[config.mk]
export PLATFORM = ihp-sg13g2
export DESIGN_NAME = note_player
export DESIGN_NICKNAME = d
export VERILOG_FILES = /design/src/rtl/note_player_pkg.sv /design/src/rtl/frequency_rom.sv /design/src/rtl/note_player.sv
export SDC_FILE = /design/constraint.sdc
export NUM_CORES = 1
export LEC_CHECK = 0
export BUFFER_PORTS_ARGS = -buffer_cell sg13g2_buf_2
export CAP_MARGIN = 20
export CORE_ASPECT_RATIO = 1.75
export CORE_MARGIN = 18
export CORE_UTILIZATION = 56
export DETAILED_ROUTE_END_ITERATION = 8
export PLACE_DENSITY_LB_ADDON = 0.25
export SYNTH_ARGS = -nofsm -noshare
export SYNTH_HDL_FRONTEND = slang
export SYNTH_SLANG_ARGS = --single-unit
[constraint.sdc]
create_clock -name clk -period 1 [get_ports clk]
set_input_delay 0.1 -clock clk [delete_from_list [all_inputs] [get_ports clk]]
set_output_delay 0.1 -clock clk [all_outputs]
set_load 0.1 [all_outputs]
[src/rtl/note_player_pkg.sv]
// rtl/note_player_pkg.sv - shared widths, note constants and FSM encoding for note_player
package note_player_pkg;

  localparam int STEP_W = 20;
  localparam int NOTE_W = 6;
  localparam int DUR_W  = 9;

  localparam logic [NOTE_W-1:0] NOTE_REST = 6'd0;
  localparam logic [NOTE_W-1:0] NOTE_A4   = 6'd49;

  typedef enum logic {
    IDLE   = 1'b0,
    ACTIVE = 1'b1
  } state_t;

endpackage

[src/rtl/frequency_rom.sv]
// rtl/frequency_rom.sv - 64-entry note-to-phase-step ROM with registered output
module frequency_rom
  import note_player_pkg::*;
(
  input  logic              clk,
  input  logic              reset,
  input  logic [NOTE_W-1:0] note,
  output logic [STEP_W-1:0] step
);

  // round(440 * 2^((n-49)/12) * 2^20 / 48000); note 0 is a rest and maps to 0
  function automatic logic [STEP_W-1:0] lookup(input logic [NOTE_W-1:0] n);
    case (n)
      6'd1:  lookup = 20'd601;   6'd2:  lookup = 20'd636;   6'd3:  lookup = 20'd674;
      6'd4:  lookup = 20'd714;   6'd5:  lookup = 20'd757;   6'd6:  lookup = 20'd802;
      6'd7:  lookup = 20'd850;   6'd8:  lookup = 20'd900;   6'd9:  lookup = 20'd954;
      6'd10: lookup = 20'd1010;  6'd11: lookup = 20'd1070;  6'd12: lookup = 20'd1134;
      6'd13: lookup = 20'd1201;  6'd14: lookup = 20'd1273;  6'd15: lookup = 20'd1349;
      6'd16: lookup = 20'd1429;  6'd17: lookup = 20'd1514;  6'd18: lookup = 20'd1604;
      6'd19: lookup = 20'd1699;  6'd20: lookup = 20'd1800;  6'd21: lookup = 20'd1907;
      6'd22: lookup = 20'd2021;  6'd23: lookup = 20'd2141;  6'd24: lookup = 20'd2268;
      6'd25: lookup = 20'd2403;  6'd26: lookup = 20'd2546;  6'd27: lookup = 20'd2697;
      6'd28: lookup = 20'd2858;  6'd29: lookup = 20'd3028;  6'd30: lookup = 20'd3208;
      6'd31: lookup = 20'd3398;  6'd32: lookup = 20'd3600;  6'd33: lookup = 20'd3815;
      6'd34: lookup = 20'd4041;  6'd35: lookup = 20'd4282;  6'd36: lookup = 20'd4536;
      6'd37: lookup = 20'd4806;  6'd38: lookup = 20'd5092;  6'd39: lookup = 20'd5395;
      6'd40: lookup = 20'd5715;  6'd41: lookup = 20'd6055;  6'd42: lookup = 20'd6415;
      6'd43: lookup = 20'd6797;  6'd44: lookup = 20'd7201;  6'd45: lookup = 20'd7629;
      6'd46: lookup = 20'd8083;  6'd47: lookup = 20'd8563;  6'd48: lookup = 20'd9072;
      6'd49: lookup = 20'd9612;  6'd50: lookup = 20'd10184; 6'd51: lookup = 20'd10789;
      6'd52: lookup = 20'd11431; 6'd53: lookup = 20'd12110; 6'd54: lookup = 20'd12830;
      6'd55: lookup = 20'd13593; 6'd56: lookup = 20'd14402; 6'd57: lookup = 20'd15258;
      6'd58: lookup = 20'd16165; 6'd59: lookup = 20'd17127; 6'd60: lookup = 20'd18145;
      6'd61: lookup = 20'd19224; 6'd62: lookup = 20'd20367; 6'd63: lookup = 20'd21578;
      default: lookup = 20'd0;
    endcase
  endfunction

  // Registered read: the only cycle of latency between a latched note and its step
  always_ff @(posedge clk or negedge reset) begin
    if (!reset) step <= '0;
    else        step <= lookup(note);
  end

endmodule

[src/rtl/note_player.sv]
// rtl/note_player.sv - note timer and phase-step gating; NOTE_PLAYER_GAP_EN silences the final beat
module note_player
  import note_player_pkg::*;
(
  input  logic              clk,
  input  logic              reset,
  input  logic              reset_player,
  input  logic              play,
  input  logic              beat,
  input  logic              load_new_note,
  input  logic [NOTE_W-1:0] note_in,
  input  logic [DUR_W-1:0]  duration_in,
  output logic [STEP_W-1:0] step_size,
  output logic              note_active,
  output logic              note_done
);

  state_t             state, state_n;
  logic [DUR_W-1:0]   count, count_n;
  logic [NOTE_W-1:0]  note, note_n;
  logic               done_q, done_n;
  logic               gate_q, gate_n;
  logic [STEP_W-1:0]  rom_step;

  frequency_rom u_rom (
    .clk   (clk),
    .reset (reset),
    .note  (note),
    .step  (rom_step)
  );

  // State, beat counter, note latch and the two output-shaping flops
  always_ff @(posedge clk or negedge reset) begin
    if (!reset) begin
      state  <= IDLE;
      count  <= '0;
      note   <= NOTE_REST;
      done_q <= 1'b0;
      gate_q <= 1'b0;
    end else if (reset_player) begin
      state  <= IDLE;
      count  <= '0;
      note   <= NOTE_REST;
      done_q <= 1'b0;
      gate_q <= 1'b0;
    end else begin
      state  <= state_n;
      count  <= count_n;
      note   <= note_n;
      done_q <= done_n;
      gate_q <= gate_n;
    end
  end

  // Next state: a load always wins; otherwise count beats down and finish on 1->0 or a zero duration
  always_comb begin
    state_n = state;
    count_n = count;
    note_n  = note;
    done_n  = 1'b0;
    if (load_new_note) begin
      state_n = ACTIVE;
      count_n = duration_in;
      note_n  = note_in;
    end else if (state == ACTIVE) begin
      if (count == '0) begin
        state_n = IDLE;
        done_n  = 1'b1;
      end else if (play && beat) begin
        count_n = count - DUR_W'(1);
        if (count == DUR_W'(1)) begin
          state_n = IDLE;
          done_n  = 1'b1;
        end
      end
    end
    // Gate lines up with the ROM's one-cycle read so the step and its enable change together
`ifdef NOTE_PLAYER_GAP_EN
    gate_n = (state == ACTIVE) && play && (count != DUR_W'(1));
`else
    gate_n = (state == ACTIVE) && play;
`endif
  end

  // Outputs: silence whenever the gate is closed
  always_comb begin
    note_active = (state == ACTIVE);
    note_done   = done_q;
    step_size   = gate_q ? rom_step : '0;
  end

endmodule

# After elaboration in Yosys (flattened, before gate mapping)
# Memory sizes are Yosys's and may differ from the RTL's. A register that Yosys moved wholly into a read port is not among the register bits.
# Index checks and enable logic that the tools add are counted.
# W data, S select, Z words.
# totals
inputBits	21
register_bits	38
output_inout_bits	22
romBits	960
mem_count	1
word_cells	39
# op_classes
eq_ne	2
muxes	21
reduce_logical	8
n_addsub	1
# mem_list
name	words	word_bits	read_ports	rd_ports_with_merged_regs	wr	line	text
(name not given)	64	15	1	1	0	frequency_rom.sv:13	case (n)
# op_table
cell	count
$mux W9	5
$mux W20	1
$mux W1	13
$mux W6	2
$eq A9 B1 Y1 const B	1
$logic_not A9 Y1	1
$sub A9 B1 Y9 const B	1
$reduce_bool A3 Y1	2
$ne A3 B3 Y1 const B	1
$reduce_and A3 Y1	1
$logic_and A1 B1 Y1	2
$reduce_bool A2 Y1	1
$logic_not A1 Y1	1

# Longest topological paths before layout
# Gate-level depths: netlist of the first run.
# logic_depth
ltp_word	7
depth_mapped	7
depth_no_buf	5

# By module
# A second synthesis of the first run with hierarchy kept.
# unflattened
hier_cells	399
hier_area_um2	5116.0
# modules_own_cells
mod	area_per_inst_um2	instances	seq_area_each_um2	cells_each
frequency_rom	3096.7	1	734.8	261
note_player	2019.4	1	881.8	138

# Least setup slack after synthesis of the first run
# OpenSTA, ideal clock, no wires.
# synth_timing
kind	flip-flop to flip-flop
startpoint	register state (netlist: note_active)
endpoint	register count[5]
required_ps	882
path_stages_with_launch	7
slack_ps	-280
arrival_time_ps	1162
path_buffers	1
period_less_slack_ps	1280
setup_ps	118
path_cell_list	dfrbpq_1 -> nand3_1 -> and2_1 -> buf_8 -> nor4_1 -> a22oi_1 -> nand2_1
# synth_via
elab_chain_len	2
# synth_rtl
element	line	text
from (decl)	note_player.sv:18	state_t state, state_n;
from (signal assigned)	note_player.sv:47	state <= state_n;
$reduce_bool A3 Y1 (no source line)	n/a	
$reduce_and A3 Y1 (no source line)	n/a	
to (signal assigned)	note_player.sv:48	count <= count_n;
to (decl)	note_player.sv:19	logic [DUR_W-1:0] count, count_n;
# No other way between the ends.
# A chain may end at the register's enable or synchronous reset.

==> run_results.csv, run 1 <==
group,metric,value,unit
run_status,status,"finished with violations",
run_status,failed_checks,"setup timing",
placement,dp.cells,520,
setup_path,cp_max_fo,5,
cells_and_area,n_antenna_cell,0,
die,pin_count,43,
route,dr.pass1.iters,4,
die,core_area,8530,um^2
synth,ys_seq_elements,33,
sta,max_freq,952,MHz
global_routing,antenna_found_initial,0,
worst_hold_path,holdCritPathClass,"input port to register",
global_routing,grt_max_degree,9,
synth,ys_top_cells_by_area,"dfrbpq_1 33%, o21ai_1 7.9%, a21oi_1 6.9%, nor2_1 5.6%, nand2_1 4.8%",
sta,hold_ws,0.0315,ns
sta,fin_worst_skew,0.00732,ns
run,max_cap_viol_count,0,
clock_network,clk_pin_slew,0.05,ns
placement,pre_cts_slack,-0.0888,ns
power,vdd_drop_max,6.64,mV
sta,rsz0062_at_grt,"yes",
synth,netlist_area,4970,um^2
sta,relSlewSlack,0.884,
placement,port_buffers,37,
setup_path,cp-end-kind,"register",
setup_path,crit_slowest_cell,"dfrbpq_2",
cells_and_area,fin_area,6660,um^2
setup_path,path_cells,"buf_2 -> nor2b_2 -> buf_1 -> nor2_1 -> a22oi_1 -> a221oi_1 -> o21ai_1",
setup_path,cp.buffers_inverters,2,
sta,hold_viol_final,0,
die,die-area,17200,um^2
cells_and_area,final_cells,541,
route,vias_per_cell,6.48,
synth,yosys.cell_types.count,34,
synth,yosys.cell_count.top_type,"o21ai_1",
global_routing,grt_usage,0.109,
synth,netlist_instances,383,
placement,gp_congestion,0.572,
clock_network,clock_path_buffers,2,
sta,fin_tns_setup,-0.316,ns
setup_path,cp.arrival,1.16,ns
placement,placed_area,6050,um^2
sta,fin_crit,1.05,ns
power,p_leak,167,nW
clock_network,cts-root-buf,"buf_4",
route,drt_iter0_markers,376,
setup_path,critPathRequiredTime,1.11,ns
die,nWellTaps,0,
power,p_total,3.77,mW
route,routed_wl,13300,um
setup_path,worst-setup-path-type,"register to register",
setup_path,cpPeakStageDelay,0.22,ns
route,ant_nets,0,
clock_network,clk_latency,0.23,ns
route,drc,0,
die,die_h,161,um
route,num_vias,3504,
cells_and_area,area_growth,34.0,%
clock_network,cts_buffers,9,
cells_and_area,nets,557,
die,die_x,107,um
die,start_util,0.582,
synth,synth_top_area_cell,"dfrbpq_1",
route,wire_per_inst,24.6,um
die,row_count,32,
synth,synth_warnings,1,
setup_path,critPathLaunchType,"register",
synth,ys.flop_type,"dfrbpq_1",
sta,setup_violations,13,
global_routing,grt_remaining_overflow,0,
clock_network,cts_tree,"built",
cells_and_area,drive_gt1_frac,0.268,
clock_network,cts_max_level,3,
sta,slew_viol_final,0,
clock_network,clock_sinks,33,
cells_and_area,fin_util,0.780,
setup_path,critical-path-top-delay-family,"compound AO/OA/AOI/OAI gates",
global_routing,grt_pass1_wl,20500,um
sta,final.setup.worst_slack,-0.0503,ns
global_routing,grt_pass1_vias,3160,
synth,ys_top_cells_by_count,"43 x o21ai_1, 38 x a21oi_1, 38 x nor2_1",
sta,fin_crit_sh,1.05,
synth,synth_top_area_share,0.325,
sta,drv_fanout,0,
sta,tightest_slew,0.291,ns
synth,ys_seq_area_frac,0.325,
cells_and_area,num-fill-cells,389,
placement,dp_hpwl,10500,um
power,powerDensity,566,nW/um^2
synth,avgSynthCellArea,13.0,um^2
[cell type report]
class,instances,area (um^2),area share
Clock buffer,9,131,0.0196
Clock inverter,7,38.1,0.00573
Inverter,12,74.4,0.0112
Multi-Input combinational cell,300,2980,0.448
Sequential cell,33,1630,0.245
Tie cell,5,36.3,0.00545
Timing Repair Buffer,175,1760,0.265
[logic make-up (layout without fill, tap and decap cells)]
group | after synthesis | after routing | synth area share
multiplexers | 3 | 3 | 0.0110
flip-flops | 33 | 33 | 0.325
AND/OR/NAND/NOR | 179 | 179 | 0.319
AO/OA/AOI/OAI | 117 | 117 | 0.240
buffers and inverters | 49 | 203 | 0.100
XOR/XNOR | 1 | 1 | 0.00292
other | 1 | 5 | 0.00146
[routing by layer]
layer   part of all wire  vias up  track usage  wire, um
Metal5            0.0014        -            0        19
Metal4              0.16        4       0.0253      2130
Metal3              0.32      270        0.118      4200
Metal2              0.52     1554        0.314      6980
Metal1                 -     1676            -         -
[worst reg2reg max path: stages (launching register included)]
cell and delay (ns):
dfrbpq_2 0.22, buf_2 0.11, nor2b_2 0.10, buf_1 0.08
nor2_1 0.06, a22oi_1 0.08, a221oi_1 0.20, o21ai_1 0.07
[what timing repair did]
| item | CTS | global route |
|---|---|---|
| endpoints found under the hold margin | 0 | 0 |
| pin swaps | 16 | 22 |
| hold buffers | 0 | 0 |
| gates resized for setup | 37 | 44 |
| endpoints found under the setup margin | 25 | 31 |
| setup buffers | 3 | 3 |
[worst paths after layout]
| path | cells past startpoint | startpoint | slack, ns | end |
|---|---|---|---|---|
| worst max-delay path | 7 | note[5] | -0.05 | u_rom.step[3] |
| worst min-delay path | 3 | play | 0.03 | gate_q |
| worst max register to register | 7 | note[5] | -0.05 | u_rom.step[3] |
| worst min register to register | 2 | note_active | 0.31 | gate_q |
| max in group asynchronous | 2 | reset | 0.58 | u_rom.step[2] |
| min in group asynchronous | 1 | reset | 0.13 | u_rom.step[3] |
[cells in the final DEF, fill, tap and decap left out, types with 4 or more instances in the layout]
cell type	n
nor3_1	12
nand3_1	12
dfrbpq_1	27
nor2b_2	6
nor2b_1	7
nand2b_1	11
a221oi_1	14
tielo	5
a21o_1	8
buf_1	84
inv_1	16
buf_4	16
nor2_1	29
and2_1	22
or2_1	9
a21oi_1	35
nor2_2	12
nor4_2	4
buf_8	20
nand2b_2	4
a22oi_1	14
buf_2	64
dfrbpq_2	6
o21ai_1	43
nand2_1	32
[registers in the layout, indices dropped and copies added, names as in the netlist]
signal and count:
count 9, gate_q 1, note 6, note_active 1, note_done 1, u_rom.step 15
[power breakdown]
group          internal (mW)  switching [mW]
Clock                  0.350           0.340
Combinational          0.455           0.605
Sequential              1.97          0.0485
Total                   2.77           0.994
No activity file was read; power rests on OpenSTA's default activity.
==> run 2: changes to the inputs <==
- PLACE_DENSITY: default -> 0.79
- PLACE_DENSITY_LB_ADDON: 0.25 -> default
- RECOVER_POWER: default -> 50
==> run_results.csv, run 2 (synthesis gave the netlist of run 1 again) <==
group,metric,value,unit
die,die_x,107,um
route,dr_wl_metal4,2880,um
clock_network,cts-root-buf,"buf_4",
sta,relSlewSlack,0.912,
clock_network,clk_pin_slew,0.04,ns
cells_and_area,largest_registers,"u_rom.step: 15 flops, count: 9 flops, note: 6 flops",
clock_network,cts_hold_buf,0,
sta,drv_fanout,0,
placement,dp.cells,520,
route,vias_per_cell,6.70,
route,wl_metal2,6820,um
power,p_clk_frac,0.182,
sta,max_freq,942,MHz
sta,rsz0062_at_grt,"yes",
route,ant_nets,0,
cells_and_area,largest_reg_flops,15,
setup_path,rr_worst_depth,7,
clock_network,clock_path_buffers,2,
power,vdd_drop_max,13.7,mV
die,row_count,32,
global_routing,grt_usage,0.111,
global_routing,grt_pass1_vias,3242,
worst_hold_path,min_path_cells,3,
power,power_switching,1.03,mW
die,start_util,0.582,
setup_path,cp_max_fo,5,
cells_and_area,final_cell_mix,"102 x buf_1, 54 x buf_2, 43 x o21ai_1, 33 x a21oi_1, 29 x nor2_1",
route,drc,0,
placement,port_buffers,37,
placement,dp_hpwl,10600,um
cells_and_area,mostFrequentLayoutCell,"buf_1",
power,p_total,3.82,mW
worst_hold_path,hp-start,"play",
cells_and_area,largest_register,"u_rom.step",
cells_and_area,final_cells,553,
worst_hold_path,holdCritPathClass,"input port to register",
sta,tightest_slew,0.220,ns
sta,fin_worst_skew,0.00889,ns
clock_network,cts_tree,"built",
sta,final.setup.worst_slack,-0.0612,ns
clock_network,clock_sinks,33,
route,routed_wl,14300,um
sta,fin_crit,1.06,ns
power,p_seq_frac,0.530,
setup_path,r2r_end,"u_rom.step[5]",
setup_path,critPathRequiredTime,1.09,ns
die,core_area,8530,um^2
placement,pre_cts_slack,-0.0475,ns
setup_path,r2r_slack,-0.06,ns
cells_and_area,drive_gt1_frac,0.266,
cells_and_area,seq_area,1630,um^2
power,p_int,2.79,mW
clock_network,cts_max_level,3,
placement,gp_congestion,0.554,
run_status,failed_checks,"setup timing",
sta,setup_violations,16,
route,wire_per_inst,25.8,um
worst_hold_path,hold_end,"gate_q",
cells_and_area,area_growth,35.4,%
global_routing,grt_remaining_overflow,0,
sta,fin_tns_setup,-0.442,ns
run_status,status,"finished with violations",
sta,fin_crit_sh,1.06,
clock_network,clk_latency,0.24,ns
power,p_leak,168,nW
sta,slew_viol_final,0,
setup_path,critPathLaunchType,"register",
setup_path,cpPeakStageDelay,0.22,ns
setup_path,worst_r2r_startpoint,"note[3]",
die,die-area,17200,um^2
route,num_vias,3703,
power,powerDensity,568,nW/um^2
global_routing,grt_max_degree,9,
die,pin_count,43,
setup_path,cp.arrival,1.15,ns
power,switching_share,0.270,
setup_path,crit_top_cell,"buf_2",
cells_and_area,multi_input_area,3000,um^2
route,drt_iter0_markers,467,
clock_network,cts_buffers,9,
global_routing,antenna_found_initial,0,
sta,hold_ws,0.0351,ns
setup_path,critical-path-top-delay-family,"buffers and inverters",
sta,hold_viol_final,0,
route,highest_layer,"Metal5",
die,die_h,161,um
setup_path,cp.buffers_inverters,3,
setup_path,path_cells,"buf_8 -> buf_2 -> nand2b_2 -> buf_2 -> a22oi_1 -> a21oi_2 -> a221oi_1",
global_routing,grt_pass1_wl,20900,um
route,dr.pass1.iters,5,
cells_and_area,nets,569,
cells_and_area,n_antenna_cell,0,
die,nWellTaps,0,
setup_path,crit_slowest_cell,"dfrbpq_2",
cells_and_area,num-fill-cells,357,
setup_path,cp-end-kind,"register",
setup_path,worst-setup-path-type,"register to register",
run,max_cap_viol_count,0,
power,p_comb_frac,0.288,
route,metal3WireLength,4530,um
run 2: changes by cell type in the layout (fill, tap and decap cells not counted), moves of 5 or more:
| cell | previous run | this run |
|---|---|---|
| buf_1 | 84 | 102 |
| buf_2 | 64 | 54 |
| buf_8 | 20 | 15 |
| nand2_2 | 2 | 7 |
| buf_4 | 16 | 25 |
| nand2_1 | 32 | 27 |
run 2: stage by stage:
step                cell area (um^2)   util
floorplan                       5020      -
global placement                6040  0.708
detailed placement              6040  0.708
CTS                             6420  0.752
global route                    6730  0.788
finish                          6730  0.788
run 2: how the worst max path moves through the flow:
| stage | startpoint | to | slack, ns | cells after the start |
|---|---|---|---|---|
| 2_1_floorplan | note_active | count[2] | -0.06 | 5 |
| 3_3_place_gp | note[3] | u_rom.step[12] | -0.03 | 7 |
| 3_5_place_dp | note[3] | u_rom.step[10] | -0.05 | 7 |
| 4_1_cts | note[3] | u_rom.step[2] | -0.03 | 7 |
| 5_1_grt | note[4] | u_rom.step[1] | -0.16 | 6 |
| 6_report | note[3] | u_rom.step[5] | -0.06 | 7 |
run 2: area by class of cell:
class | count | share of cell area
multi-input combinational | 300 | 0.446
timing repair buffer | 187 | 0.270
sequential | 33 | 0.243
clock buffer | 9 | 0.0194
inverter | 12 | 0.0108
clock inverter | 7 | 0.00566
tie | 5 | 0.00540
run 2: repair_timing:
item / CTS / global route
endpoints found under the setup margin: 26 / 35
pin swaps: 5 / 30
hold endpoints to repair: 0 / 0
setup buffers: 6 / 11
gates resized for setup: 32 / 52
run 2: tightest hold or removal path: cells and delay by family:
kind	cells	cell delay, ns
buffers and inverters	2	0.10
and+or+nand+nor	1	0.03
run 2: power groups by stage:
| stage | Sequential (mW) | Combinational [mW] | Clock [mW] |
|---|---|---|---|
| floorplan | 2.04 | 0.627 | 0 |
| global placement | 2.03 | 0.917 | 0 |
| detailed placement | 2.03 | 0.944 | 0 |
| CTS | 2.02 | 0.979 | 0.706 |
| global route | 2.03 | 1.18 | 0.756 |
| finish | 2.02 | 1.10 | 0.695 |
run 2: layer usage:
layer / GRT usage / vias up
Metal5: 0 / -
Metal4: 0.0306 / 17
Metal3: 0.127 / 384
Metal2: 0.308 / 1611
Metal1: - / 1691
==> run 3: changes to the inputs <==
- CTS_BUF_LIST: default -> sg13g2_buf_16
- RECOVER_POWER: 50 -> 100
- REMOVE_ABC_BUFFERS: default -> 1
==> run_results.csv, run 3 (synthesis gave the netlist of run 1 again) <==
group,metric,value,unit
setup_path,cp.arrival,1.19,ns
placement,dp.cells,524,
power,switching_share,0.257,
setup_path,crit_slowest_cell,"dfrbpq_2",
power,powerDensity,708,nW/um^2
cells_and_area,final_cell_mix,"117 x buf_1, 53 x buf_2, 43 x o21ai_1, 34 x a21oi_1, 28 x nand2_1",
cells_and_area,largest_reg_flops,15,
cells_and_area,seq_area,1630,um^2
placement,gp_congestion,0.514,
die,pin_count,43,
setup_path,path_cells,"buf_1 -> buf_8 -> nor2_2 -> buf_1 -> o21ai_1 -> nand2_1 -> a221oi_1",
sta,rsz0062_at_grt,"yes",
sta,fin_crit,1.17,ns
cells_and_area,final_cells,573,
global_routing,grt_usage,0.124,
worst_hold_path,min_path_cells,3,
die,nWellTaps,0,
sta,fin_worst_skew,0.00318,ns
setup_path,rr_worst_depth,7,
power,p_leak,161,nW
setup_path,critPathLaunchType,"register",
route,drc,0,
cells_and_area,nets,589,
global_routing,grt_max_degree,9,
route,num_vias,4207,
clock_network,cts_tree,"built",
die,start_util,0.582,
global_routing,grt_remaining_overflow,0,
power,p_clk_frac,0.358,
setup_path,crit_top_cell,"buf_1",
cells_and_area,num-fill-cells,251,
cells_and_area,area_growth,46.9,%
sta,tightest_slew,0.433,ns
route,ant_nets,0,
clock_network,cts_buffers,9,
clock_network,clk_pin_slew,0.02,ns
clock_network,cts-root-buf,"buf_16",
cells_and_area,drive_gt1_frac,0.269,
cells_and_area,n_antenna_cell,0,
die,row_count,32,
power,p_comb_frac,0.246,
route,highest_layer,"Metal5",
sta,fin_crit_sh,1.17,
route,metal3WireLength,5650,um
setup_path,worst-setup-path-type,"register to register",
power,p_seq_frac,0.396,
route,wl_metal2,8150,um
die,die-area,17200,um^2
sta,drv_fanout,0,
setup_path,critPathRequiredTime,1.02,ns
global_routing,grt_pass1_vias,3315,
clock_network,clock_path_buffers,2,
sta,setup_violations,30,
clock_network,cts_max_level,3,
power,power_switching,1.33,mW
run_status,failed_checks,"setup timing",
clock_network,cts_hold_buf,0,
cells_and_area,mostFrequentLayoutCell,"buf_1",
route,vias_per_cell,7.34,
die,core_area,8530,um^2
cells_and_area,multi_input_area,3000,um^2
die,die_x,107,um
setup_path,r2r_slack,-0.17,ns
cells_and_area,fin_area,7300,um^2
setup_path,r2r_end,"u_rom.step[8]",
route,drt_iter0_markers,633,
sta,hold_viol_final,0,
placement,dp_hpwl,11200,um
route,dr_wl_metal4,4580,um
sta,slew_viol_final,0,
clock_network,clock_sinks,33,
setup_path,cp_max_fo,5,
die,die_h,161,um
route,routed_wl,18400,um
placement,placed_area,6050,um^2
placement,port_buffers,37,
power,p_int,3.84,mW
global_routing,grt_pass1_wl,23100,um
route,wire_per_inst,32.1,um
clock_network,clk_latency,0.16,ns
cells_and_area,largest_registers,"u_rom.step: 15 flops, count: 9 flops, note: 6 flops",
setup_path,cpPeakStageDelay,0.22,ns
run,max_cap_viol_count,0,
sta,final.setup.worst_slack,-0.172,ns
sta,max_freq,853,MHz
worst_hold_path,hp-start,"note_in[1]",
setup_path,worst_r2r_startpoint,"note[5]",
setup_path,critical-path-top-delay-family,"buffers and inverters",
route,dr.pass1.iters,5,
sta,relSlewSlack,0.827,
worst_hold_path,hold_end,"note[1]",
run_status,status,"finished with violations",
power,vdd_drop_max,9.64,mV
global_routing,antenna_found_initial,0,
cells_and_area,largest_register,"u_rom.step",
setup_path,cp.buffers_inverters,3,
setup_path,cp-end-kind,"register",
worst_hold_path,holdCritPathClass,"input port to register",
## run 3: cell types whose count changed in the layout (fill, tap and decap cells not counted), sizes merged
cell	previous run	this run
buf	196	216
## run 3: through the flow
step,util,setup slack (ns),power (mW),TNS [ns],hold WS (ns)
floorplan,-,-0.360,2.59,-5.55,0.153
global placement,0.709,-0.108,2.95,-0.553,0.268
detailed placement,0.709,-0.148,2.98,-0.863,0.265
CTS,0.795,-0.0404,4.91,-0.271,0.104
global route,0.855,-0.233,5.30,-3.64,0.106
finish,0.855,-0.172,5.17,-1.93,0.117
## run 3: worst max-delay path by stage
stage	endpoint	depth (start not counted)	start	slack [ns]
floorplan	u_rom.step[5]	5	note[3]	-0.36
global placement	u_rom.step[0]	6	note[2]	-0.11
detailed placement	u_rom.step[0]	6	note[2]	-0.15
CTS	count[1]	5	count[6]	-0.04
global route	u_rom.step[8]	7	note[5]	-0.23
finish	u_rom.step[8]	7	note[5]	-0.17
## run 3: area by class of cell
cell class | count | share of cell area
clock inverter | 7 | 0.00522
sequential | 33 | 0.223
tie | 5 | 0.00497
inverter | 12 | 0.0109
multi-input combinational | 300 | 0.412
timing repair buffer | 207 | 0.288
clock buffer | 9 | 0.0559
## run 3: worst register-to-register path, delay by kind of cell (launching register included)
family | cells | stage delay [ns]
and+or+nand+nor | 2 | 0.21
AOI/OAI and AO/OA | 2 | 0.30
buffers and inverters | 3 | 0.31
DFF | 1 | 0.22
## run 3: repair_timing
item	4_1_cts	5_1_grt
resized for setup	39	66
endpoints found under the setup margin	31	32
endpoints found under the hold margin	0	0
setup buffers	13	22
pin swaps	13	36
## run 3: power by group through the flow
stage	logic [mW]	clock network (mW)	registers (mW)
2_1_floorplan	0.502	0	2.09
5_1_grt	1.34	1.91	2.05
3_3_place_gp	0.914	0	2.03
6_report	1.27	1.85	2.05
3_5_place_dp	0.943	0	2.04
4_1_cts	1.03	1.85	2.03
## run 3: routing by layer
layer | vias up | GRT usage
Metal1 | 1731 | -
Metal2 | 1897 | 0.352
Metal3 | 570 | 0.125
Metal4 | 9 | 0.0441
Metal5 | - | 0
